$ cat src/rtl/light_sensor_frontend.sv
// Light sensor frontend: periodic serial ADC daylight reader
// plus synchronised, debounced, hold-stretched PIR presence.
module light_sensor_frontend #(
  parameter int DAYLIGHT_W    = 8,
  parameter int SCLK_HALF     = 2,
  parameter int SAMPLE_PERIOD = 100,
  parameter int DEBOUNCE      = 4,
  parameter int HOLD          = 10
) (
  input  logic                  clk,
  input  logic                  reset,
  input  logic                  adc_sdo,
  output logic                  adc_cs_n,
  output logic                  adc_sclk,
  input  logic                  pir_raw,
  output logic [DAYLIGHT_W-1:0] daylight,
  output logic                  daylight_valid,
  output logic                  presence
);

  localparam int TW = (SAMPLE_PERIOD > 1) ?
                      $clog2(SAMPLE_PERIOD) : 1;
  localparam int HW = $clog2(SCLK_HALF + 1);
  localparam int BW = $clog2(DAYLIGHT_W + 1);
  localparam int DW = $clog2(DEBOUNCE + 1);
  localparam int LW = (HOLD > 0) ? $clog2(HOLD + 1) : 1;

  localparam logic [TW-1:0] T_LAST =
    TW'(SAMPLE_PERIOD - 1);
  localparam logic [HW-1:0] H_LAST =
    HW'(SCLK_HALF - 1);
  localparam logic [BW-1:0] B_LAST =
    BW'(DAYLIGHT_W);
  localparam logic [DW-1:0] D_LAST =
    DW'(DEBOUNCE);
  localparam logic [LW-1:0] HOLD_V =
    LW'(HOLD);

  typedef enum logic [1:0] {
    IDLE,
    SETUP,
    SHIFT
  } state_t;

  state_t                state, state_n;
  logic [TW-1:0]         tmr;
  logic                  tick;
  logic [HW-1:0]         hc, hc_n;
  logic [BW-1:0]         bits, bits_n;
  logic [DAYLIGHT_W-1:0] sh, sh_n;
  logic [DAYLIGHT_W-1:0] day_n;
  logic                  cs_n_n;
  logic                  sclk_n;
  logic                  valid_n;
  logic                  edge_hit;

  logic                  s1, s2, db;
  logic [DW-1:0]         dcnt;
  logic [LW-1:0]         hold_cnt;

  assign tick     = (tmr == T_LAST);
  assign edge_hit = (hc == H_LAST);

  // Free-running sample timer; tick on terminal count.
  always_ff @(posedge clk or posedge reset) begin
    if (reset) begin
      tmr <= '0;
    end else if (tick) begin
      tmr <= '0;
    end else begin
      tmr <= tmr + 1'b1;
    end
  end

  // Conversion FSM and ADC datapath registers.
  always_ff @(posedge clk or posedge reset) begin
    if (reset) begin
      state          <= IDLE;
      hc             <= '0;
      bits           <= '0;
      sh             <= '0;
      adc_cs_n       <= 1'b1;
      adc_sclk       <= 1'b0;
      daylight       <= '0;
      daylight_valid <= 1'b0;
    end else begin
      state          <= state_n;
      hc             <= hc_n;
      bits           <= bits_n;
      sh             <= sh_n;
      adc_cs_n       <= cs_n_n;
      adc_sclk       <= sclk_n;
      daylight       <= day_n;
      daylight_valid <= valid_n;
    end
  end

  // Next state: setup gap, then toggle sclk each half
  // period, capturing sdo on every rising sclk.
  always_comb begin
    state_n = state;
    hc_n    = hc;
    bits_n  = bits;
    sh_n    = sh;
    cs_n_n  = adc_cs_n;
    sclk_n  = adc_sclk;
    day_n   = daylight;
    valid_n = 1'b0;
    unique case (state)
      IDLE: begin
        hc_n   = '0;
        bits_n = '0;
        sclk_n = 1'b0;
        if (tick) begin
          cs_n_n  = 1'b0;
          state_n = SETUP;
        end
      end
      SETUP: begin
        if (edge_hit) begin
          hc_n    = '0;
          state_n = SHIFT;
        end else begin
          hc_n = hc + 1'b1;
        end
      end
      SHIFT: begin
        if (!edge_hit) begin
          hc_n = hc + 1'b1;
        end else begin
          hc_n = '0;
          if (!adc_sclk) begin
            sclk_n = 1'b1;
            sh_n   = {sh[DAYLIGHT_W-2:0], adc_sdo};
            bits_n = bits + 1'b1;
          end else if (bits == B_LAST) begin
            sclk_n  = 1'b0;
            cs_n_n  = 1'b1;
            day_n   = sh;
            valid_n = 1'b1;
            state_n = IDLE;
          end else begin
            sclk_n = 1'b0;
          end
        end
      end
      default: begin
        state_n = IDLE;
        cs_n_n  = 1'b1;
        sclk_n  = 1'b0;
      end
    endcase
  end

  // Two-flop synchroniser for the asynchronous PIR.
  always_ff @(posedge clk or posedge reset) begin
    if (reset) begin
      s1 <= 1'b0;
      s2 <= 1'b0;
    end else begin
      s1 <= pir_raw;
      s2 <= s1;
    end
  end

  // Debounce: accept a new level once it has persisted.
  always_ff @(posedge clk or posedge reset) begin
    if (reset) begin
      db   <= 1'b0;
      dcnt <= '0;
    end else if (s2 != db) begin
      if (dcnt == D_LAST) begin
        db   <= s2;
        dcnt <= '0;
      end else begin
        dcnt <= dcnt + 1'b1;
      end
    end else begin
      dcnt <= '0;
    end
  end

  // Occupancy hold: reload while motion, stretch after.
  always_ff @(posedge clk or posedge reset) begin
    if (reset) begin
      hold_cnt <= '0;
      presence <= 1'b0;
    end else begin
      if (db) begin
        hold_cnt <= HOLD_V;
      end else if (hold_cnt != '0) begin
        hold_cnt <= hold_cnt - 1'b1;
      end
      presence <= db | (hold_cnt != '0);
    end
  end

endmodule

$ cat config.mk
export PLATFORM = ihp-sg13g2
export DESIGN_NAME = light_sensor_frontend
export DESIGN_NICKNAME = d
export VERILOG_FILES = /design/src/rtl/light_sensor_frontend.sv
export SDC_FILE = /design/constraint.sdc
export NUM_CORES = 1
export LEC_CHECK = 0
export BUFFER_PORTS_ARGS = -buffer_cell sg13g2_buf_2
export CORE_UTILIZATION = 57
export DETAILED_ROUTE_END_ITERATION = 8
export GPL_TIMING_DRIVEN = 0
export PLACE_DENSITY = 0.88
export RECOVER_POWER = 50
export SYNTH_ARGS = -nofsm -noshare
export SYNTH_HDL_FRONTEND = slang
export SYNTH_SLANG_ARGS = --single-unit
export TNS_END_PERCENT = 50
$ cat constraint.sdc
create_clock -name clk -period 1.65 [get_ports clk]
set_input_delay 0.33 -clock clk [delete_from_list [all_inputs] [get_ports clk]]
set_output_delay 0.33 -clock clk [all_outputs]
set_load 0.01 [all_outputs]
# Yosys cells after proc, flatten, opt, wreduce, memory -nomap -nowiden
# Index checks and enable logic that the tools add are counted.
classes:
  eq_ne: 13
  mux: 28
  n_reduce_logical: 13
  div: 0
  n_addsub: 5
  bitwise_logic: 3
  mul: 0
  order_cmp: 0
  n_shift: 0
op_table:
  columns: ["op", "n"]
  rows:
  - ["4-bit 2-to-1 mux", 4]
  - ["2-bit 2-to-1 mux", 6]
  - ["2-bit inequality test, second input constant", 6]
  - ["1-bit 2-to-1 mux", 10]
  - ["5-bit AND reduction", 2]
  - ["4-bit case mux with 2 select lines", 1]
  - ["7-bit by 1-bit adder with 7-bit output, second input constant", 1]
  - ["7-bit equality test, second input constant", 1]
  - ["7-bit 2-to-1 mux", 1]
  - ["3-bit 2-to-1 mux", 2]
  - ["2-bit case mux with 3 select lines", 1]
  - ["3-bit AND reduction", 2]
  - ["2-bit nonzero test", 3]
  - ["4-bit by 1-bit adder with 4-bit output, second input constant", 1]
  - ["2-bit by 1-bit equality test with 1-bit output, second input constant", 2]
  - ["4-bit equality test, second input constant", 1]
  - ["2-bit case mux with 2 select lines", 1]
  - ["2-bit AND reduction", 2]
  - ["4-bit AND reduction", 1]
  - ["4-bit nonzero test", 1]
  - ["4-bit by 1-bit subtractor with 4-bit output, second input constant", 1]
  - ["3-bit by 1-bit adder with 3-bit output, second input constant", 1]
  - ["3-bit equality test, second input constant", 1]
  - ["1-bit case mux with 3 select lines", 1]
  - ["other kinds (8)", 9]
word_totals:
  ram_bits: 0
  wordCells: 77
  n_memories: 0
  latch_bits: 0
  regBits: 45
  out_inout_bits: 12
  mem_bits_ro: 0

# Longest topological paths before layout
# Gate-level depths: netlist of run 1.
depth:
  ltp_word: 5
  depth_mapped: 5
  mapped_depth_nobuf: 4

# Least setup slack after synthesis of run 1
# OpenSTA, ideal clock, no wires.
synth_path:
  kind: "reg-to-reg"
  start: "register hc[0]"
  end: "register daylight[0]"
  path_buffers: 1
  synth_period_minus_slack_ps: 979
  setup_ps: 118
  slack_ps: 671
  stages_incl_launch_ff: 6
  arrival_ps: 861
  cell_sequence: "dfrbpq_1 -> nor2b_2 -> nand4_1 -> or2_1 -> buf_8 -> mux2_1"
synth_between:
  elab_chain_len: 2
synth_lines:
  columns: ["element", "line", "text"]
  rows:
  - ["from (decl)", "48", "logic [HW-1:0] hc, hc_n;"]
  - ["from (signal assigned)", "88", "hc <= hc_n;"]
  - ["2-bit by 1-bit equality test with 1-bit output", "62", "assign edge_hit = (hc == H_LAST);"]
  - ["4-bit AND reduction (no source line)", null, null]
  - ["to (signal assigned)", "93", "daylight <= day_n;"]
  - ["to (decl)", "16", "output logic [DAYLIGHT_W-1:0] daylight,"]
# Every way passes these cells.
# A chain may end at the register's enable or synchronous reset.

# Final worst setup path of run 1
layout_path:
  start: "register hc[0]"
  end: "register daylight[5]"
# Same word-level chain as after synthesis.

==> results.md, run 1 <==
- Run status: completed
- First-pass GRT wire length: between 7 and 8 mm
- Vias in the first global route: 1245
- Drc violations: 0
- Initial antenna violation count: 0
- Routed Antenna Nets: 0
- Leak: 152 nW
- Slowest-stage cell, CP: nand4_1
- Reg2reg setup slack: 0.31 ns
- PwrDens: 581 mW/mm²
- Routability Congestion: around 0.45
- Core area: 0.00588 mm²
- Crit path kind: reg -> reg
- Worst Path Arrival: 1.44 ns
- Final Core Density: 65.2%
- Highest metal used: Metal4
- Largest net degree at the start of global routing: 9
- DP Wirelength: around 3.8 mm
- CP max stage delay: 0.23 ns
- CTS Buffer Depth: 2
- Mux contribution to synthesized area: under 10%
- Area growth from synthesis to layout: 10.5%
- Clock root cell: buf_4
- ANT cells: 0
- Clock transition at path regs: approximately 0.040 ns
- H-Tree Depth: 3
- Cell variety after synth: 27
- RSZ-0062 raised after global routing: false
- Worst Path Max Fanout: 8
- Routed len/inst: 25.2 µm
- Max Cap Violations: 0
- Largest family of logic cells by synthesized area: simple AND/OR/NAND/NOR gates
- Mapped Cells: 160
- Fraction of layout instances using a drive strength above 1: roughly 14%
- Period Utilization, post-route: 81.0%
- Initial Utilization: 59.0%
- Compound-cell area share of the yosys netlist: around 6.6%
- Total grt overflow: 0
- Synth Register Bits: 45
- Top_reg_cell synth: dfrbpq_1
- Max-fanout violation count: 0
- Post-CTS Repair Setup Buffers: 0
- CTS tree: done
- Ports: 16
- Slew headroom: roughly nine tenths
- Net Count, Synth: approximately 160
- Buffers on Ports: 15
- Cts bufs inserted: 9
- CP Capture Type: register
- Critical path startpoint category: register
- Final setup TNS: 0 ns
- Most common cell after layout, fill and taps aside: dfrbpq_1
- Family with the most delay on the worst path: simple AND/OR/NAND/NOR gates
- Vias after detailed routing: 1251
- Worst EP required: 1.75 ns
- Seq/Total Area, Yosys: 63.5%
- Hold_buf cts: 0
- DRT iter0 DRCs: 91
- CP cell instances: nor2b_2, nand4_1, or2_1, buf_8, buf_1, mux2_1
- Sink Count: 45
- First drt pass iteration count: 4
- Simple-gate portion of the synthesized area: between 10% and 20%
- XOR/XNOR share of the synthesized area: 3.35%
- Mapped Area: 0.00347 mm²
- Final Max Tran Viols: 0
- WP buf/inv: 2
- Min Tclk post-route: between 1 and 1.5 ns
- Tap cell count: 0
- Syn Area/Cell: between 20 and 25 µm²
- Syn. warnings: 1
- Final nets: 201
- Max Fclk: between 700 and 800 MHz
- Die area: 0.0128 mm²
- Maximum vdd drop: 3.23 mV
- Post-cts repair resize count: 0
- DRT Metal2 WL: 3.09 mm
- DIE WIDTH: between 100 and 150 µm
- Routed WL: 4.99 mm
- Final hold vios: 0
- Clock Latency Late Sink: 0.22 ns
- Commonest cells after routing, fill and taps aside: 45 x dfrbpq_1, 19 x mux2_1, 15 x buf_2
- Post-DR vias/cell: 6.32
- Total track usage: 5.75%
- Row count: 20
- HP Class: in -> reg
- Setup Skew: between 0.005 and 0.006 ns
- Die height: 113 µm
- Metal3 WL: 1.87 mm
- Final setup vio count: 0
- Metal4 wire length: between 30 and 40 µm
- Filler instances: 262
- Least-Margin Pin Slew: between 0.2 and 0.3 ns
[power breakdown]
| part | switching, mW | total, mW | internal [mW] |
|---|---|---|---|
| logic | 0.0760 | 0.154 | 0.0784 |
| clock network | 0.221 | 0.427 | 0.206 |
| registers | 0.0637 | 1.64 | 1.58 |
| total | 0.361 | 2.23 | 1.87 |
[cells in the mapped netlist (all sizes together) (5+ instances only)]
master / n / area, µm²
a21oi: 5 / 45.4
nor3: 8 / 79.8
mux2: 19 / 345
o21ai: 9 / 81.6
nor2: 9 / 65.3
inv: 9 / 49.0
xnor2: 5 / 72.6
nand3: 7 / 63.5
nand2: 10 / 72.6
dfrbpq: 45 / 2200
a21o: 6 / 76.2
nand2b: 6 / 59.9
[kinds of logic (layout without fill, tap and decap cells)]
| kind of cell | Yosys count | after routing |
|---|---|---|
| compound gates | 22 | 22 |
| xor+xnor | 8 | 8 |
| buf+inv | 11 | 49 |
| flops | 45 | 45 |
| mux | 19 | 19 |
| simple gates | 55 | 55 |
[worst reg2reg max path, delay by kind of cell, from the launching register on]
kind | cells | stage delay (ns)
muxes | 1 | 0.18
and+or+nand+nor | 3 | 0.58
DFF | 1 | 0.21
buffers and inverters | 2 | 0.25
[state kept, by name, summed over array words and instances, names as in the netlist, 2 cells and up]
register  count
daylight      8
sh            8
tmr           7
bits          4
hold_cnt      4
dcnt          3
hc            2
state         2
[area by class of cell]
class,instances,area [µm²],share of cell area (%)
clock buffers,9,131,3.41
flip-flops and latches,45,2200,57.5
multi-input cells,104,1190,31.0
inverters,9,49.0,1.28
plain buffers,2,30.8,0.805
repair buffers,26,216,5.63
clock inverters,3,16.3,0.426
[metrics by stage]
stage	total power, mW	setup slack (ns)	cells	hold slack, ns	instance area, µm²
after detailed placement	1.82	0.322	186	0.185	3690
after CTS	2.24	0.308	198	0.187	3830
after global placement	1.78	0.0536	175	0.184	3610
final	2.23	0.313	198	0.192	3830
after global routing	2.30	0.219	198	0.169	3830
after floorplan	1.76	0.327	160	0.184	3470
[per-layer routing]
| metal | vias to the layer above | track usage, % |
|---|---|---|
| Metal3 | 16 | 7.22 |
| Metal5 | - | 0 |
| Metal2 | 570 | 17.0 |
| Metal4 | 0 | 0 |
| Metal1 | 665 | - |
[worst paths after layout]
path | start | depth (start not counted) | to
min reg2reg | s1 | 0 | s2
max in group asynchronous | reset | 4 | daylight[6]
max | hc[0] | 6 | daylight[5]
min in group asynchronous | reset | 3 | bits[3]
max reg2reg | hc[0] | 6 | daylight[5]
min | pir_raw | 1 | s1
Power figures use the tool's default switching activity.
==> inputs of run 2 (changes only) <==
--- a/config.mk
+++ b/config.mk
@@ -6,10 +6,10 @@
 export NUM_CORES = 1
 export LEC_CHECK = 0
 export BUFFER_PORTS_ARGS = -buffer_cell sg13g2_buf_2
-export CORE_UTILIZATION = 57
+export CORE_UTILIZATION = 52
 export DETAILED_ROUTE_END_ITERATION = 8
 export GPL_TIMING_DRIVEN = 0
-export PLACE_DENSITY = 0.88
+export PLACE_DENSITY = 0.85
 export RECOVER_POWER = 50
 export SYNTH_ARGS = -nofsm -noshare
 export SYNTH_HDL_FRONTEND = slang
==> constraint.sdc (replaced) <==
create_clock -name clk -period 1.1 [get_ports clk]
set_input_delay 0.22 -clock clk [delete_from_list [all_inputs] [get_ports clk]]
set_output_delay 0.22 -clock clk [all_outputs]
set_load 0.01 [all_outputs]
==> results.md, run 2 (synthesis gave the netlist of run 1 again) <==
- H-Tree Depth: 3
- Row count: 21
- Final setup vio count: 0
- Max Fclk: approximately 950 MHz
- Drc violations: 0
- Sink Count: 45
- Hold_buf cts: 0
- Reg2reg setup slack: 0.05 ns
- Setup Skew: 0.00465 ns
- Leak: 182 nW
- Ports: 16
- Maximum vdd drop: 5.26 mV
- RSZ-0062 raised after global routing: false
- Die area: 0.0136 mm²
- Area growth from synthesis to layout: 13.0%
- Final hold vios: 0
- Buffers on Ports: 15
- First-pass GRT wire length: ~8.0 mm
- Worst EP required: 1.21 ns
- Max Cap Violations: 0
- Clock Latency Late Sink: 0.23 ns
- DP Wirelength: roughly 3.6 mm
- Total track usage: 5.42%
- Crit path kind: reg -> reg
- Worst Path Max Fanout: 8
- Worst Path Arrival: 1.16 ns
- Total grt overflow: 0
- Commonest cells after routing, fill and taps aside: 42 x dfrbpq_1, 19 x mux2_1, 18 x buf_1
- Vias after detailed routing: 1280
- First drt pass iteration count: 4
- Start point of the critical path: bits[0]
- Period Utilization, post-route: a little over nine tenths
- Total power: 3.34 mW
- Largest regs: daylight: 8 flops, sh: 8 flops, tmr: 7 flops
- Clock root cell: buf_4
- Fraction of layout instances using a drive strength above 1: around 16%
- Initial antenna violation count: 0
- Run status: completed
- Fin cells: 205
- Routed Antenna Nets: 0
- Die height: 117 µm
- Tap cell count: 0
- Cts bufs inserted: 9
- Routability Congestion: 0.469
- Worst r2r src: bits[0]
- Dpl cell area: 0.00368 mm²
- Vias in the first global route: 1294
- Design Area, Final: 0.00392 mm²
- CP Capture Type: register
- Routed WL: 5.02 mm
- Filler instances: ~310
- ANT cells: 0
- Reg2reg end: daylight[4]
- Critical path startpoint category: register
- PwrDens: 850 mW/mm²
- Routed len/inst: 24.5 µm
- Final Max Tran Viols: 0
- Worst hold margin: 0.0750 ns
- DRT iter0 DRCs: 121
- CTS Buffer Depth: 2
- Crit path to: daylight[4]
- Post-DR vias/cell: 6.24
- Most common cell after layout, fill and taps aside: dfrbpq_1
- HP Class: in -> reg
- Final nets: 208
- CTS tree: done
- DIE WIDTH: 117 µm
- Least-Margin Pin Slew: 0.225 ns
- Initial Utilization: 53.9%
- Max-fanout violation count: 0
- Min Tclk post-route: 1.05 ns
- Core area: 0.00644 mm²
- Reg2Reg Depth: 6
- Clock transition at path regs: 0.05 ns
- Slew headroom: 91.0%
- Largest net degree at the start of global routing: 9
- Dpl cells: 185
## run 2: cell count changes in the layout (fill, tap and decap cells not counted), sizes merged
cell  previous run  this run
buf             37        44
## run 2: metrics by stage
stage	utilization, %	setup WS [ns]	TNS [ns]
floorplan	-	0.121	0
global placement	56.0	-0.0242	-0.178
detailed placement	57.2	-0.212	-1.88
CTS	60.2	0.0143	0
global route	60.9	0.00112	0
finish	60.9	0.0490	0
## run 2: timing repair
item / in CTS / in global routing
pin swaps: 2 / 4
setup endpoints to repair: 17 / 16
setup buffers: 5 / 4
gates resized for setup: 4 / 5
## run 2: final cells by class
type                       count  area [µm²]  share of cell area [%]
sequential                    45        2210                    56.3
multi-input combinational    104        1200                    30.5
timing repair buffer          33         288                    7.35
clock buffer                   9         131                    3.33
inverter                       9        49.0                    1.25
buffer                         2        30.8                   0.786
clock inverter                 3        16.3                   0.416
## run 2: how the worst min path moves through the flow
stage	from	end	slack [ns]	cells after the start
after floorplan	s1	s2	0.18	0
after detailed placement	s1	s2	0.19	0
after CTS	pir_raw	s1	0.07	1
after global routing	pir_raw	s1	0.06	1
final	pir_raw	s1	0.07	1
after global placement	s1	s2	0.19	0
## run 2: critical path: stages, from the launching register on
cell and delay (ns):
dfrbpq_2 0.20, nor3_1 0.11, nand4_1 0.16, or2_1 0.16, buf_8 0.09, buf_8 0.08
mux2_1 0.13
## run 2: metal layers
metal / vias to the layer above / global-route usage [%] / routed length [µm]
Metal4: 0 / 0.246 / 153
Metal1: 677 / - / -
Metal2: 569 / 14.5 / 2890
Metal5: - / 0 / 0
Metal3: 34 / 7.88 / 1970
## run 2: where the power goes
group          internal, mW  switching, mW  total (mW)
sequential             2.37         0.0925        2.46
clock                 0.309          0.342       0.651
combinational         0.117          0.105       0.221
total                  2.80          0.539        3.34
==> inputs of run 3 (changes only) <==
--- a/config.mk
+++ b/config.mk
@@ -6,10 +6,10 @@
 export NUM_CORES = 1
 export LEC_CHECK = 0
 export BUFFER_PORTS_ARGS = -buffer_cell sg13g2_buf_2
-export CORE_UTILIZATION = 52
+export CORE_UTILIZATION = 59
 export DETAILED_ROUTE_END_ITERATION = 8
 export GPL_TIMING_DRIVEN = 0
-export PLACE_DENSITY = 0.85
+export PLACE_DENSITY = 0.9
 export RECOVER_POWER = 50
 export SYNTH_ARGS = -nofsm -noshare
 export SYNTH_HDL_FRONTEND = slang
==> constraint.sdc (replaced) <==
create_clock -name clk -period 1.3 [get_ports clk]
set_input_delay 0.26 -clock clk [delete_from_list [all_inputs] [get_ports clk]]
set_output_delay 0.26 -clock clk [all_outputs]
set_load 0.01 [all_outputs]
==> results.md, run 3 (synthesis gave the netlist of run 1 again) <==
- Final Max Tran Viols: 0
- Design Area, Final: 0.00385 mm²
- HP Class: in -> reg
- HP Start: pir_raw
- Buffers on Ports: 15
- Max Fclk: 812 MHz
- Final hold vios: 0
- Sink Count: 45
- Maximum vdd drop: between 2 and 2.5 mV
- Least-Margin Pin Slew: 0.325 ns
- Period Utilization, post-route: a little over nine tenths
- First-pass GRT wire length: between 8 and 9 mm
- Cts bufs inserted: 9
- Clock root cell: buf_4
- Fraction of layout instances using a drive strength above 1: 14.5%
- Dpl cell area: between 0.003 and 0.004 mm²
- DRT iter0 DRCs: about 110
- Setup Skew: 0.00342 ns
- Routed Antenna Nets: 0
- Routability Congestion: between 0.4 and 0.5
- Worst hold margin: 0.124 ns
- Worst Path Arrival: 1.33 ns
- Vias in the first global route: ~1400
- Run status: completed
- Slew headroom: ~87%
- Most common cell after layout, fill and taps aside: dfrbpq_1
- Clock Latency Late Sink: 0.22 ns
- Largest net degree at the start of global routing: 9
- Leak: 128 nW
- Post-DR vias/cell: 6.49
- Final nets: 203
- Routed WL: 5.02 mm
- Area growth from synthesis to layout: 10.9%
- Commonest cells after routing, fill and taps aside: 45 x dfrbpq_1, 19 x mux2_1, 16 x buf_2
- Final setup vio count: 0
- Min Tclk post-route: 1.23 ns
- CTS tree: done
- Largest regs: daylight: 8 flops, sh: 8 flops, tmr: 7 flops
- First drt pass iteration count: 4
- Vias after detailed routing: 1298
- DIE WIDTH: 112 µm
- Die height: about 110 µm
- Ports: 16
- Worst EP required: 1.40 ns
- Die area: about 0.012 mm²
- Clock transition at path regs: 0.04 ns
- Tap cell count: 0
- Start point of the critical path: hc[0]
- Routed len/inst: 25.1 µm
- Drc violations: 0
- DP Wirelength: 3.74 mm
- CP Capture Type: register
- Core area: around 0.0055 mm²
- Max-fanout violation count: 0
- Total power: 2.82 mW
- Total track usage: just over 6%
- Crit path kind: reg -> reg
- PwrDens: 734 mW/mm²
- Row count: 19
- Worst Path Max Fanout: 8
- Initial Utilization: between 60% and 70%
- Max Cap Violations: 0
- CTS Buffer Depth: 2
- Critical path startpoint category: register
- Total grt overflow: 0
- H-Tree Depth: 3
- ANT cells: 0
- Initial antenna violation count: 0
- Worst r2r src: hc[0]
-- run 3: path summary, 6_finish.rpt --
check	endpoint	slack, ns	cells past startpoint
setup / recovery	daylight[4]	0.07	6
hold / removal	s1	0.12	1
setup reg to reg	daylight[4]	0.07	6
hold reg to reg	s2	0.20	0
max in group asynchronous	daylight[1]	0.60	4
min in group asynchronous	bits[3]	0.40	3
-- run 3: where the power goes --
part	internal [mW]	switching, mW
clock network	0.261	0.286
logic	0.0994	0.0912
registers	2.01	0.0803
-- run 3: what timing repair did --
item                                    in CTS  in global routing
endpoints found under the setup margin       7                  7
resized for setup                            0                  1
pin swaps                                    1                  1
setup buffers                                0                  2
hold buffers                                 0                  0
-- run 3: metrics by stage --
step	util, %	worst slack [ns]	setup TNS [ns]	cells
after floorplan	-	0.0466	0	160
after global placement	65.8	-0.217	-9.45	175
after detailed placement	67.3	0.00991	0	186
after CTS	69.9	0.00912	0	198
after global routing	70.2	-0.00286	-0.00614	200
final	70.2	0.0684	0	200
-- run 3: final cells by class --
type                            instances  area (µm²)
Inverter                                9        49.0
Fill cell                             223        1630
Timing Repair Buffer                   28         232
Clock buffer                            9         131
Sequential cell                        45        2200
Buffer                                  2        30.8
Clock inverter                          3        16.3
Multi-Input combinational cell        104        1190
-- run 3: layer usage --
metal / wire length, µm / global-route usage, % / part of all wire [%]
Metal5: 0 / 0 / 0
Metal4: 194 / 0.231 / 3.9
Metal3: 1880 / 8.00 / 38
Metal2: 2940 / 17.8 / 59
-- run 3: worst max-delay path: stages (launching register included) --
cell	delay [ns]
dfrbpq_1	0.21
nor2b_2	0.18
nand4_1	0.20
or2_1	0.16
buf_8	0.08
buf_2	0.13
mux2_1	0.15
